$ cat src/rtl/bram_arb_pkg.sv
// Shared types and helpers for the BRAM port arbiters.
// Covers client identifiers, read-tag records and the BRAM read latency.
package bram_arb_pkg;

    typedef enum logic {
        CLIENT_A = 1'b0,
        CLIENT_B = 1'b1
    } client_id_t;

    typedef struct packed {
        logic       vld;
        client_id_t id;
    } tag_t;

    // A pipelined BRAM adds an output register, so reads take one cycle longer.
    function automatic int lat(input int pipelined);
        return (pipelined != 0) ? 2 : 1;
    endfunction

endpackage

$ cat src/rtl/bram_rr_arb2.sv
// Two-way round-robin grant.
// On a tie, the requester that did not win last time is granted.
module bram_rr_arb2 (
    input  logic CLK,
    input  logic RST_N,
    input  logic req_a,
    input  logic req_b,
    output logic gnt_a,
    output logic gnt_b
);
    import bram_arb_pkg::*;

    client_id_t last_grant;

    // Grants are held low during reset so nothing reaches the BRAM.
    always_comb begin
        gnt_a = 1'b0;
        gnt_b = 1'b0;
        if (RST_N) begin
            if (req_a && (!req_b || last_grant == CLIENT_B)) begin
                gnt_a = 1'b1;
            end else if (req_b) begin
                gnt_b = 1'b1;
            end
        end
    end

    always_ff @(posedge CLK or negedge RST_N) begin
        if (!RST_N) begin
            last_grant <= CLIENT_B;
        end else if (gnt_a) begin
            last_grant <= CLIENT_A;
        end else if (gnt_b) begin
            last_grant <= CLIENT_B;
        end
    end

endmodule

$ cat src/rtl/bram1be_rr_arbiter.sv
// Shares one single-ported byte-enable BRAM between requesters A and B.
// Each read returns its data to its issuer after the BRAM's fixed latency.
module bram1be_rr_arbiter #(
    parameter int ADDR_WIDTH = 1,
    parameter int DATA_WIDTH = 8,
    parameter int CHUNKSIZE  = 8,
    parameter int WE_WIDTH   = 1,
    parameter int PIPELINED  = 0
) (
    input  logic                  CLK,
    input  logic                  RST_N,
    input  logic                  a_req_valid,
    output logic                  a_req_ready,
    input  logic [WE_WIDTH-1:0]   a_req_we,
    input  logic [ADDR_WIDTH-1:0] a_req_addr,
    input  logic [DATA_WIDTH-1:0] a_req_wdata,
    output logic                  a_rsp_valid,
    output logic [DATA_WIDTH-1:0] a_rsp_rdata,
    input  logic                  b_req_valid,
    output logic                  b_req_ready,
    input  logic [WE_WIDTH-1:0]   b_req_we,
    input  logic [ADDR_WIDTH-1:0] b_req_addr,
    input  logic [DATA_WIDTH-1:0] b_req_wdata,
    output logic                  b_rsp_valid,
    output logic [DATA_WIDTH-1:0] b_rsp_rdata,
    output logic                  bram_en,
    output logic [WE_WIDTH-1:0]   bram_we,
    output logic [ADDR_WIDTH-1:0] bram_addr,
    output logic [DATA_WIDTH-1:0] bram_di,
    input  logic [DATA_WIDTH-1:0] bram_do
);
    import bram_arb_pkg::*;

    localparam int LAT = lat(PIPELINED);

    if (DATA_WIDTH != WE_WIDTH * CHUNKSIZE) begin : g_bad_lane_cfg
        $error("DATA_WIDTH must equal WE_WIDTH*CHUNKSIZE");
    end

    tag_t tag_q [LAT];
    tag_t tag_in;
    tag_t tag_out;

    bram_rr_arb2 u_arb (
        .CLK   (CLK),
        .RST_N (RST_N),
        .req_a (a_req_valid),
        .req_b (b_req_valid),
        .gnt_a (a_req_ready),
        .gnt_b (b_req_ready)
    );

    assign bram_en = a_req_ready | b_req_ready;

    always_comb begin
        bram_we   = '0;
        bram_addr = '0;
        bram_di   = '0;
        if (a_req_ready) begin
            bram_we   = a_req_we;
            bram_addr = a_req_addr;
            bram_di   = a_req_wdata;
        end else if (b_req_ready) begin
            bram_we   = b_req_we;
            bram_addr = b_req_addr;
            bram_di   = b_req_wdata;
        end
    end

    // Only reads earn a tag, so the BRAM's DO change after a write is never returned.
    always_comb begin
        tag_in.vld = (a_req_ready && a_req_we == '0) || (b_req_ready && b_req_we == '0);
        tag_in.id  = b_req_ready ? CLIENT_B : CLIENT_A;
    end

    always_ff @(posedge CLK or negedge RST_N) begin
        if (!RST_N) begin
            for (int i = 0; i < LAT; i++) begin
                tag_q[i] <= '0;
            end
        end else begin
            tag_q[0] <= tag_in;
            for (int i = 1; i < LAT; i++) begin
                tag_q[i] <= tag_q[i-1];
            end
        end
    end

    assign tag_out     = tag_q[LAT-1];
    assign a_rsp_valid = tag_out.vld && (tag_out.id == CLIENT_A);
    assign b_rsp_valid = tag_out.vld && (tag_out.id == CLIENT_B);
    assign a_rsp_rdata = bram_do;
    assign b_rsp_rdata = bram_do;

endmodule

$ cat config.mk
export PLATFORM = ihp-sg13g2
export DESIGN_NAME = bram1be_rr_arbiter
export DESIGN_NICKNAME = d
export VERILOG_FILES = /design/src/rtl/bram_arb_pkg.sv /design/src/rtl/bram_rr_arb2.sv /design/src/rtl/bram1be_rr_arbiter.sv
export SDC_FILE = /design/constraint.sdc
export NUM_CORES = 1
export LEC_CHECK = 0
export BUFFER_PORTS_ARGS = -buffer_cell sg13g2_buf_4
export CAP_MARGIN = 20
export CORE_AREA = 18 18 81 84
export DETAILED_ROUTE_END_ITERATION = 10
export DIE_AREA = 0 0 99 102
export GPL_ROUTABILITY_DRIVEN = 0
export PLACE_DENSITY = 0.48
export SETUP_SLACK_MARGIN = 0.1
export SYNTH_ARGS = -nofsm -noshare
export SYNTH_HDL_FRONTEND = slang
export SYNTH_SLANG_ARGS = --single-unit
$ cat constraint.sdc
create_clock -name CLK -period 1.1 [get_ports CLK]
set_input_delay 0.055 -clock CLK [delete_from_list [all_inputs] [get_ports CLK]]
set_output_delay 0.055 -clock CLK [all_outputs]
set_load 0.05 [all_outputs]
Word level (Yosys, flattened, before mapping) --
Index checks and enable logic that the tools add are counted.
Word-level totals: input bits 32, output and inout port bits 31, register bits 3, word-level logic and storage cells 30
Operators by class: reductions and logical operators 9, bitwise logic cells 4, multiplexer cells 14
Operators with widths (count):
- $mux 8 | 2
- $mux 1 | 12
- $logic_and 1x1->1 | 5
- $not 1->1 | 3
- $logic_or 1x1->1 | 2
- $reduce_bool 2->1 | 1
- $logic_not 1->1 | 1
- $or 1x1->1 | 1

Logic depth before layout (Yosys ltp) --
Gate-level depths: netlist (run 1).
depth after elaboration 7, mapped depth 4, depth with buffers taken out 3

Hierarchy --
Synthesis (run 1) repeated with hierarchy kept, for this count alone.
Unflattened totals: cell total of the unflattened synthesis 65, area total of the unflattened synthesis 736.6 um^2
Modules (own cells, without submodules):
- bram1be_rr_arbiter | sequential area each 98.0 um^2, instances 1, cells an instance 57, area each 624.2 um^2
- bram_rr_arb2 | sequential area each 49.0 um^2, instances 1, cells an instance 8, area each 112.5 um^2

Least setup slack after synthesis (run 1) --
OpenSTA, ideal clock, no wires.
kind register to output, start point register u_arb.last_grant, end point output port bram_addr, arrival time 0.835 ns, slack 0.210 ns, cell stages (with the launch flop) 5, buffers on the path 1, required time 1.045 ns, path through dfrbpq_1 nand2b_2 nand2_2 buf_8 o21ai_1
Between the ends: cells in the longest elaborated chain, start to end 6, elaborated cells on any way between the ends 8, classes of those cells mux (6); reduce/logical (2)
RTL lines:
- start: declaration | RTL line bram_rr_arb2.sv:13 | client_id_t last_grant;
- start signal: assignment | RTL line bram_rr_arb2.sv:30 | last_grant <= CLIENT_B;
- start signal: assignment | RTL line bram_rr_arb2.sv:32 | last_grant <= CLIENT_A;
- start signal: assignment | RTL line bram_rr_arb2.sv:34 | last_grant <= CLIENT_B;
- $logic_or 1x1->1 * | RTL line bram_rr_arb2.sv:20 | if (req_a && (!req_b || last_grant == CLIENT_B)) begin
- $logic_and 1x1->1 * | RTL line bram_rr_arb2.sv:20
- $mux 1 | RTL line bram_rr_arb2.sv:20
- $mux 1 | RTL line bram_rr_arb2.sv:19 | if (RST_N) begin
- $mux 1 | RTL line bram1be_rr_arbiter.sv:63 | end else if (b_req_ready) begin
- $mux 1 * | RTL line bram1be_rr_arbiter.sv:59 | if (a_req_ready) begin
- end: declaration | RTL line bram1be_rr_arbiter.sv:28 | output logic [ADDR_WIDTH-1:0] bram_addr,
Every way passes the cells marked *; elsewhere a longest branch is shown, timed or not.

Worst setup path after layout (run 1) --
start point register u_arb.last_grant, end point output port bram_di[3]
Between the ends: cells in the longest elaborated chain, start to end 6, elaborated cells on any way between the ends 8, classes of those cells mux (6); reduce/logical (2)
RTL lines:
- $logic_or 1x1->1 * | RTL line bram_rr_arb2.sv:20
- $logic_and 1x1->1 * | RTL line bram_rr_arb2.sv:20
- $mux 1 | RTL line bram_rr_arb2.sv:20
- $mux 1 | RTL line bram_rr_arb2.sv:19
- $mux 8 | RTL line bram1be_rr_arbiter.sv:63
- $mux 8 * | RTL line bram1be_rr_arbiter.sv:59
- end: declaration | RTL line bram1be_rr_arbiter.sv:29 | output logic [DATA_WIDTH-1:0] bram_di,
Marked as above.

==> results of run 1 <==
[worst reg2reg max path: stages, from the launching register on]
cell,delay (ns)
dfrbpq_2,0.20
nand2b_2,0.10
nand2_2,0.05
buf_4,0.09
o21ai_1,0.08
[final cells by class]
type	count	area, um^2
clock buffers	3	27.2
inverters	3	16.3
repair buffers	50	680
clock inverters	1	5.44
fillers	290	2720
flip-flops and latches	3	149
multi-input cells	43	408
[Yosys cell counts (all sizes together)]
master	number	share of area [%]
nand4	11	15
inv	3	2.1
nor2b	1	1.1
and3	2	3.2
buf	22	28
nand2b	2	3.0
nand2	12	12
a21oi	2	2.3
o21ai	12	14
and2	1	1.1
dfrbpq	3	18
[stage by stage]
stage / setup WS [ns] / total power, uW / hold slack (ns) / util (%)
after floorplan: 0.210 / 370 / 0.152 / -
after global placement: 0.236 / 402 / 0.110 / 29.6
after detailed placement: 0.218 / 403 / 0.110 / 29.6
after CTS: 0.102 / 502 / 0.104 / 30.9
after global routing: 0.117 / 551 / 0.107 / 32.1
final: 0.188 / 519 / 0.110 / 32.1
[repair_timing]
item | CTS | global route
gates resized for setup | 1 | 4
setup endpoints to repair | 5 | 6
pin swaps | 1 | 2
setup buffers | 1 | 2
[layout by cell type (no fill, tap or decap), drive strengths merged]
| master | netlist | final |
|---|---|---|
| a21oi | 2 | 2 |
| o21ai | 12 | 12 |
| inv | 3 | 4 |
| nor2b | 1 | 1 |
| buf | 22 | 53 |
| nand2 | 12 | 12 |
| and2 | 1 | 1 |
| nand4 | 11 | 11 |
| dfrbpq | 3 | 3 |
| nand2b | 2 | 2 |
| and3 | 2 | 2 |
[state kept, by name, indices dropped and copies added, names as in the netlist]
signal,count
tag_out,2
u_arb.last_grant,1
[layer usage]
layer | vias to the layer above | share of wire [%] | routed length [um] | global-route usage (%)
Metal1 | 293 | - | - | -
Metal5 | - | 0 | 0 | 0
Metal4 | 0 | 0.12 | 3 | 0
Metal3 | 2 | 52 | 1320 | 6.84
Metal2 | 250 | 48 | 1220 | 7.10
[logic make-up after synthesis]
logic type / count (synthesis) / synth area share, %
flops: 3 / 18.5
compound gates: 14 / 15.9
buf+inv: 25 / 30.3
simple gates: 29 / 35.3
[power by group through the flow]
stage	clock network (uW)	logic (uW)	registers, uW
2_1_floorplan	0	204	166
3_3_place_gp	0	235	167
3_5_place_dp	0	236	167
4_1_cts	95.7	241	166
5_1_grt	105	276	170
6_report	91.7	259	169
[worst min path at each step]
stage	start	end	slack, ns
6_report	bram_do[3]	b_rsp_rdata[3]	0.11
5_1_grt	RST_N	tag_out[0]	0.11
4_1_cts	b_req_valid	tag_out[0]	0.10
3_5_place_dp	bram_do[5]	a_rsp_rdata[5]	0.11
3_3_place_gp	bram_do[5]	a_rsp_rdata[5]	0.11
2_1_floorplan	RST_N	tag_out[0]	0.15
==> results.sh, run 1 <==
export IMPL_gr_total_overflow=0
export IMPL_top_level_ports=63
export IMPL_number_of_well_taps=0
export IMPL_cts_buf_count=3
export IMPL_timing_critical_path_fanout_max=5
export IMPL_maximum_number_of_pins_on_one_net_before_global_route_repair=9
export IMPL_tritoncts="done"
export IMPL_initial_utilization_pct=19.9
export IMPL_synthesis_yosys_warnings=1
export IMPL_clkLatencyLatePin_ns=0.14
export IMPL_cp_slowest_cell="dfrbpq_2"
export IMPL_finalInstanceArea_um2=1290
export IMPL_crit_required_ns=1.04
export IMPL_area_growth_pct=61.5
export IMPL_postRouteWirelength_um=2540
export IMPL_core_region_area_um2=4010
export IMPL_p_int_uw=343
export IMPL_timing_critical_path_arrival_ns=0.86
export IMPL_syn_area_um2=797
export IMPL_post_cts_clock_slew_at_the_launch_and_capture_registers_of_the_worst_setup_and_hold_paths_ns=0.03
export IMPL_critical_path_top_delay_family="buffers and inverters"
export IMPL_num_nets_final=136
export IMPL_pwr_density_cell_nw_per_um2=404
export IMPL_drive_gt1_share_pct=47.6
export IMPL_hpwl_um=2110
export IMPL_path_depth=5
export IMPL_crit_type="reg2out"
export IMPL_fp_row_count=17
export IMPL_max_freq_mhz=1100
export IMPL_fin_cells=103
export IMPL_critical_path_buf_inv_count=2
export IMPL_portBuffers=38
export IMPL_cts_hold_buf=0
export IMPL_grt_usage_pct=3.49
export IMPL_worstReg2RegStart="u_arb.last_grant"
export IMPL_rsz0062_at_grt="no"
export IMPL_drt_initial_drc_count=47
export IMPL_average_routed_wire_per_standard_cell_um=24.6
export IMPL_finalSetupViolCount=0
export IMPL_drcViolationCount=0
export IMPL_clock_power_share_pct=17.7
export IMPL_hold_path_depth=0
export IMPL_worst_clock_skew_ns=0.00347
export IMPL_critPathCapture="bram_di[3]"
export IMPL_totalNegativeSetupSlack_ns=0
export IMPL_timing_critical_path_slowest_cell_delay_ns=0.20
export IMPL_die_y_um=102
export IMPL_synth_net_count=103
export IMPL_timing_final_max_slew_violations=0
export IMPL_crit_path_start="u_arb.last_grant"
export IMPL_timing_hold_violations_final=0
export IMPL_status="completed"
export IMPL_detail_route_antenna_nets=0
export IMPL_via_per_inst=5.29
export IMPL_antenna_cells=0
export IMPL_placed_cells=96
export IMPL_number_of_max_fanout_violations_in_the_final_report=0
export IMPL_timing_rr_end="tag_out[1]"
export IMPL_synth_area_per_cell_um2=11.2
export IMPL_setup_crit_start_kind="register"
export IMPL_fp_dieArea_um2=10100
export IMPL_combPwrFrac_pct=49.9
export IMPL_synth_yosys_seq_area_share_pct=18.5
export IMPL_cts_root_buffer="buf_2"
export IMPL_crit_path_end_kind="primary output"
export IMPL_total_number_of_vias=545
export IMPL_worstHoldPathType="in2out"
export IMPL_synth_seq_cells=3
export IMPL_first_global_vias=566
export IMPL_timing_reg2reg_worst_path_depth=4
export IMPL_htree_num_levels=1
export IMPL_worst_ir_drop_vdd_uv=1790
export IMPL_timing_reg2reg_setup_slack_ns=0.45
export IMPL_power_sequential_fraction_pct=32.5
export IMPL_max_slew_margin_pct=94.9
export IMPL_final_min_period_over_clock_period_pct=82.9
export IMPL_worstPathCellList="nand2b_2, nand2_2, buf_2, o21ai_1, buf_4"
export IMPL_synthDistinctLibCells=16
export IMPL_drt_first_pass_iters=4
export IMPL_cts_sinks=3
export IMPL_grt_antenna_before_repair=0
export IMPL_global_route_wire_length_before_repair_um=3820
export IMPL_dpl_cell_area_um2=1190
export IMPL_final_min_clock_period_ns=0.912
export IMPL_die_w_um=99
export IMPL_netsw_uw=177
export IMPL_max_slew_worst_pin_slew_ns=0.129
export IMPL_power_static_leakage_uw=0.178
export IMPL_ctsLongestPathBuffers=2
export IMPL_max_cap_viol_count=0
export IMPL_switching_share_pct=34.0
export IMPL_postSynthCellCount=71
(Power assumes the default switching activity.)
==> run 2: changes to the inputs <==
ABC_AREA = 1   (was not set)
PLACE_DENSITY = 0.47   (was 0.48)
clock period = 0.9 ns   (was 1.1 ns; I/O delays follow)
==> run 2 against run 1 <==
  * Cell count grew 2.9%
  * Global-route usage grew 0.42 points
  * Design area grew 12%
  * Setup slack lost 0.16 ns
  * Sequential cell count is the same
  * Total power grew 26%
  * Wire length grew 9.8%
  * Area after synthesis shrank 4.8%
  * First-iteration DRC count shrank 49%
  * Critical endpoint is now u_arb.last_grant
  * Largest cell class unchanged
==> results.sh, run 2 <==
export IMPL_place_worst_setup_slack_ns=0.0904
export IMPL_largest_register_ff_count=2
export IMPL_fp_row_count=17
export IMPL_synth_net_count=105
export IMPL_synth_top_area_cell="dfrbpq_1"
export IMPL_fin_cells=106
export IMPL_first_global_vias=569
export IMPL_final_min_clock_period_ns=0.875
export IMPL_commonest_non_fill_non_tap_cell_in_the_layout="buf_4"
export IMPL_synth_xor_area_share_pct=0
export IMPL_portBuffers=38
export IMPL_syn_area_um2=758
export IMPL_yosys_mux_area_fraction_pct=0
export IMPL_postLayoutSetupSlackWorst_ns=0.0251
export IMPL_grt_antenna_before_repair=0
export IMPL_cts_hold_buf=0
export IMPL_power_total_uw=655
export IMPL_grt_util_metal3_pct=5.39
export IMPL_synthTopCellsByCount="buf_1 (16), nand2_1 (14), nand3_1 (12)"
export IMPL_rsz0062_at_grt="yes"
export IMPL_hpwl_um=2200
export IMPL_timing_critical_path_arrival_ns=0.88
export IMPL_die_y_um=102
export IMPL_compound_cell_area_share_of_the_yosys_netlist_pct=1.20
export IMPL_finalSetupViolCount=0
export IMPL_max_slew_worst_pin_slew_ns=0.155
export IMPL_crit_path_end_kind="register"
export IMPL_crit_type="reg2reg"
export IMPL_timing_hold_violations_final=0
export IMPL_postRouteWirelength_um=2790
export IMPL_max_freq_mhz=1140
export IMPL_timing_critical_path_fanout_max=8
export IMPL_drt_initial_drc_count=24
export IMPL_synth_most_common_cell="buf_1"
export IMPL_timing_final_max_slew_violations=0
export IMPL_synth_comb_area_leader="simple AND/OR/NAND/NOR gates"
export IMPL_top_level_ports=63
export IMPL_area_contributors_post_synth="dfrbpq_1 (19%), nand4_1 (16%), buf_1 (15%)"
export IMPL_num_nets_final=139
export IMPL_final_min_period_over_clock_period_pct=97.2
export IMPL_grt_busiest_layer="Metal2"
export IMPL_placed_cells=96
export IMPL_setup_crit_start_kind="register"
export IMPL_synth_area_per_cell_um2=10.4
export IMPL_synth_seq_cells=3
export IMPL_ctsLongestPathBuffers=2
export IMPL_gr_total_overflow=0
export IMPL_post_cts_clock_slew_at_the_launch_and_capture_registers_of_the_worst_setup_and_hold_paths_ns=0.04
export IMPL_hold_worst_slack_ns=0.0901
export IMPL_detail_route_antenna_nets=0
export IMPL_cts_buf_count=3
export IMPL_num_fill_cells=266
export IMPL_number_of_well_taps=0
export IMPL_grtUsagemetal2_pct=10.8
export IMPL_area_growth_pct=90.4
export IMPL_ys_dominant_reg_cell="dfrbpq_1"
export IMPL_die_w_um=99
export IMPL_drcViolationCount=0
export IMPL_fp_dieArea_um2=10100
export IMPL_status="completed"
export IMPL_power_static_leakage_uw=0.176
export IMPL_cts_root_buffer="buf_2"
export IMPL_drive_gt1_share_pct=58.5
export IMPL_postSynthCellCount=73
export IMPL_drt_first_pass_iters=4
export IMPL_worst_clock_skew_ns=0.00852
export IMPL_max_slew_margin_pct=93.8
export IMPL_maximum_number_of_pins_on_one_net_before_global_route_repair=9
export IMPL_cts_sinks=3
export IMPL_clkLatencyLatePin_ns=0.15
export IMPL_worstHoldPathType="in2out"
export IMPL_via_per_inst=5.20
export IMPL_synthDistinctLibCells=13
export IMPL_average_routed_wire_per_standard_cell_um=26.3
export IMPL_core_region_area_um2=4010
export IMPL_synth_yosys_seq_area_share_pct=19.4
export IMPL_grt_usage_pct=3.91
export IMPL_synthDominantCellAreaShare_pct=19.4
export IMPL_worst_ir_drop_vdd_uv=4340
export IMPL_total_number_of_vias=551
export IMPL_global_route_wire_length_before_repair_um=4060
export IMPL_most_used_cells_in_the_layout_excluding_fill_and_tap_cells="buf_4 (26), buf_8 (15), nand2_2 (13), nand3_1 (12), nand4_1 (11)"
export IMPL_tritoncts="done"
export IMPL_crit_required_ns=0.90
export IMPL_max_cap_viol_count=0
export IMPL_pwr_density_cell_nw_per_um2=454
export IMPL_initial_utilization_pct=18.9
export IMPL_totalNegativeSetupSlack_ns=0
export IMPL_synthesis_yosys_warnings=1
export IMPL_synth_simple_gate_area_share_pct=49.0
export IMPL_number_of_max_fanout_violations_in_the_final_report=0
export IMPL_global_route_metal4_utilization_pct=0.0470
export IMPL_htree_num_levels=1
export IMPL_antenna_cells=0
==> run 2: repair_timing <==
action,CTS,global route
setup buffers,6,0
pin swaps,5,4
gates resized for setup,24,7
setup endpoints to repair,13,14
cloned,0,0
==> run 2: routing by layer <==
metal	routed length (um)	share of wire [%]
Metal4	29	1.0
Metal5	0	0
Metal3	1080	39
Metal2	1680	60
==> run 2: worst paths after layout <==
check                            startpoint          endpoint  slack, ns  cells past startpoint
max reg2reg                u_arb.last_grant  u_arb.last_grant       0.03                      6
max in group asynchronous             RST_N        tag_out[1]       0.61                      2
min                              bram_do[6]    a_rsp_rdata[6]       0.09                      0
max                        u_arb.last_grant  u_arb.last_grant       0.03                      6
min in group asynchronous             RST_N        tag_out[0]       0.26                      2
min reg2reg                u_arb.last_grant  u_arb.last_grant       0.37                      2
==> run 2: critical path, stage by stage (launching register included) <==
cell,delay (ns)
dfrbpq_2,0.19
nand2_2,0.05
buf_4,0.12
nand3_1,0.13
buf_1,0.10
buf_1,0.08
o21ai_1,0.06
==> run 2: layout make-up <==
type	instances	area (um^2)	share of cell area, %
sequential	3	149	10.3
clock buffer	3	27.2	1.88
timing repair buffer	50	800	55.4
multi-input combinational	42	417	28.9
inverter	7	45.4	3.14
clock inverter	1	5.44	0.377
==> run 2: report_power, final <==
group | internal, uW | switching, uW | total, uW
clock | 68.5 | 51.7 | 120
combinational | 171 | 165 | 336
sequential | 195 | 3.79 | 199
total | 435 | 220 | 655
==> run 2: kinds of logic (layout without fill, tap and decap cells) <==
kind of cell | count (synthesis) | in the layout
AOI/OAI and AO/OA | 1 | 1
DFF | 3 | 3
and+or+nand+nor | 41 | 41
buffers and inverters | 28 | 61
==> run 2: through the flow <==
stage	cell area, um^2	utilization, %
final	1440	36.0
after global routing	1440	36.0
after CTS	1410	35.2
after detailed placement	1170	29.2
after global placement	1170	29.2
after floorplan	758	-
==> run 3: changes to the inputs <==
SETUP_SLACK_MARGIN = not set   (was 0.1)
==> run 3 against run 2 <==
  * Via count is 2.7% lower
  * Clock skew hardly changed
  * Critical endpoint is now bram_en
  * Design area is 3.4% lower
  * Die area stayed put
  * First-iteration DRC count is 58% higher
  * Register-to-register slack better by 0.05 ns
  * Sequential cell count stayed put
  * Sequential share of layout area is 0.36 points higher
  * Clock power hardly changed
==> results.sh, run 3 (synthesized netlist as in run 2, its figures left out) <==
export IMPL_commonest_non_fill_non_tap_cell_in_the_layout="buf_4"
export IMPL_timing_reg2reg_setup_slack_ns=0.08
export IMPL_maximum_number_of_pins_on_one_net_before_global_route_repair=9
export IMPL_via_per_inst=5.06
export IMPL_hold_path_depth=0
export IMPL_final_min_period_over_clock_period_pct=96.7
export IMPL_grt_antenna_before_repair=0
export IMPL_cts_root_buffer="buf_2"
export IMPL_max_slew_margin_pct=93.5
export IMPL_die_w_um=99
export IMPL_timing_critical_path_arrival_ns=0.83
export IMPL_cp_slowest_cell="dfrbpq_2"
export IMPL_worst_clock_skew_ns=0.00889
export IMPL_num_fill_cells=272
export IMPL_power_total_uw=637
export IMPL_crit_path_end_kind="primary output"
export IMPL_min_delay_start="bram_do[6]"
export IMPL_hpwl_um=2200
export IMPL_area_growth_pct=84.0
export IMPL_finalSetupViolCount=0
export IMPL_worstHoldEndpoint="a_rsp_rdata[6]"
export IMPL_drcViolationCount=0
export IMPL_first_global_vias=571
export IMPL_power_static_leakage_uw=0.177
export IMPL_die_y_um=102
export IMPL_drive_gt1_share_pct=53.8
export IMPL_tritoncts="done"
export IMPL_largest_register_ff_count=2
export IMPL_setup_crit_start_kind="register"
export IMPL_detail_route_antenna_nets=0
export IMPL_worstReg2RegStart="u_arb.last_grant"
export IMPL_drt_initial_drc_count=38
export IMPL_num_nets_final=139
export IMPL_worst_ir_drop_vdd_uv=2650
export IMPL_average_routed_wire_per_standard_cell_um=25.4
export IMPL_total_number_of_vias=536
export IMPL_timing_rr_end="u_arb.last_grant"
export IMPL_worstPathCellList="nand2_2, buf_4, nand3_1, nand2_1, buf_8"
export IMPL_antenna_cells=0
export IMPL_timing_hold_violations_final=0
export IMPL_post_cts_clock_slew_at_the_launch_and_capture_registers_of_the_worst_setup_and_hold_paths_ns=0.04
export IMPL_max_slew_worst_pin_slew_ns=0.163
export IMPL_timing_final_max_slew_violations=0
export IMPL_finalInstanceArea_um2=1400
export IMPL_pwr_density_cell_nw_per_um2=457
export IMPL_most_used_cells_in_the_layout_excluding_fill_and_tap_cells="buf_4 (28), nand3_1 (12), buf_8 (12), nand4_1 (11), nand2_2 (9)"
export IMPL_postRouteWirelength_um=2690
export IMPL_max_cap_viol_count=0
export IMPL_core_region_area_um2=4010
export IMPL_initial_utilization_pct=18.9
export IMPL_fp_dieArea_um2=10100
export IMPL_crit_type="reg2out"
export IMPL_cts_hold_buf=0
export IMPL_cts_sinks=3
export IMPL_ctsLongestPathBuffers=2
export IMPL_clkLatencyLatePin_ns=0.15
export IMPL_drt_first_pass_iters=6
export IMPL_timing_critical_path_fanout_max=8
export IMPL_fp_row_count=17
export IMPL_dpl_cell_area_um2=1170
export IMPL_portBuffers=38
export IMPL_final_min_clock_period_ns=0.870
export IMPL_max_freq_mhz=1150
export IMPL_cts_buf_count=3
export IMPL_grt_usage_pct=3.75
export IMPL_global_route_wire_length_before_repair_um=3920
export IMPL_worstHoldPathType="in2out"
export IMPL_htree_num_levels=1
export IMPL_number_of_max_fanout_violations_in_the_final_report=0
export IMPL_number_of_well_taps=0
export IMPL_top_level_ports=63
export IMPL_status="completed"
export IMPL_timing_reg2reg_worst_path_depth=6
export IMPL_rsz0062_at_grt="yes"
export IMPL_gr_total_overflow=0
export IMPL_timing_critical_path_slowest_cell_delay_ns=0.19
export IMPL_crit_required_ns=0.85
export IMPL_totalNegativeSetupSlack_ns=0
==> run 3: cell count changes in the layout (fill, tap and decap cells not counted) <==
cell	change
nand2_1	+4
buf_2	+1
inv_1	+1
buf_4	+2
inv_2	-1
buf_8	-3
nand2_2	-4
==> run 3: layout make-up <==
| class | instances | area (um^2) | area share (%) |
|---|---|---|---|
| Clock buffer | 3 | 27.2 | 1.95 |
| Clock inverter | 1 | 5.44 | 0.390 |
| Inverter | 7 | 43.5 | 3.12 |
| Multi-Input combinational cell | 42 | 403 | 28.9 |
| Sequential cell | 3 | 149 | 10.7 |
| Timing Repair Buffer | 50 | 767 | 55.0 |
==> run 3: report_power, final <==
part,switching [uW],internal [uW]
clock,52.0,68.5
combinational,159,159
sequential,3.65,195
total,214,423
==> run 3: how the worst max path moves through the flow <==
stage / endpoint / startpoint
2_1_floorplan: tag_out[0] / u_arb.last_grant
3_3_place_gp: bram_en / u_arb.last_grant
3_5_place_dp: bram_en / u_arb.last_grant
4_1_cts: bram_di[5] / u_arb.last_grant
5_1_grt: bram_en / u_arb.last_grant
6_report: bram_en / u_arb.last_grant
==> run 3: critical path, delay by kind of cell (launching register included) <==
| kind | cells | cell delay [ns] |
|---|---|---|
| buffers and inverters | 2 | 0.23 |
| DFF | 1 | 0.19 |
| and+or+nand+nor | 3 | 0.27 |
==> run 3: per-stage QoR <==
step / setup slack [ns] / hold slack [ns] / utilization, % / std cells
2_1_floorplan: 0.139 / 0.142 / - / 73
3_3_place_gp: 0.126 / 0.0903 / 29.2 / 96
3_5_place_dp: 0.0904 / 0.0903 / 29.2 / 96
4_1_cts: 0.0112 / 0.0903 / 31.3 / 106
5_1_grt: -0.0835 / 0.0905 / 34.8 / 106
6_report: 0.0297 / 0.0901 / 34.8 / 106
==> run 3: what timing repair did <==
item                       4_1_cts  5_1_grt
resized for setup                2       22
setup buffers                    6        0
pin swaps                        3        6
setup endpoints to repair       12       14
==> run 3: layer usage <==
metal | GRT usage, % | vias up | wire length, um
Metal5 | 0 | - | 0
Metal4 | 0.0470 | 0 | 38
Metal3 | 5.50 | 7 | 1060
Metal2 | 9.92 | 235 | 1600
Metal1 | - | 294 | -
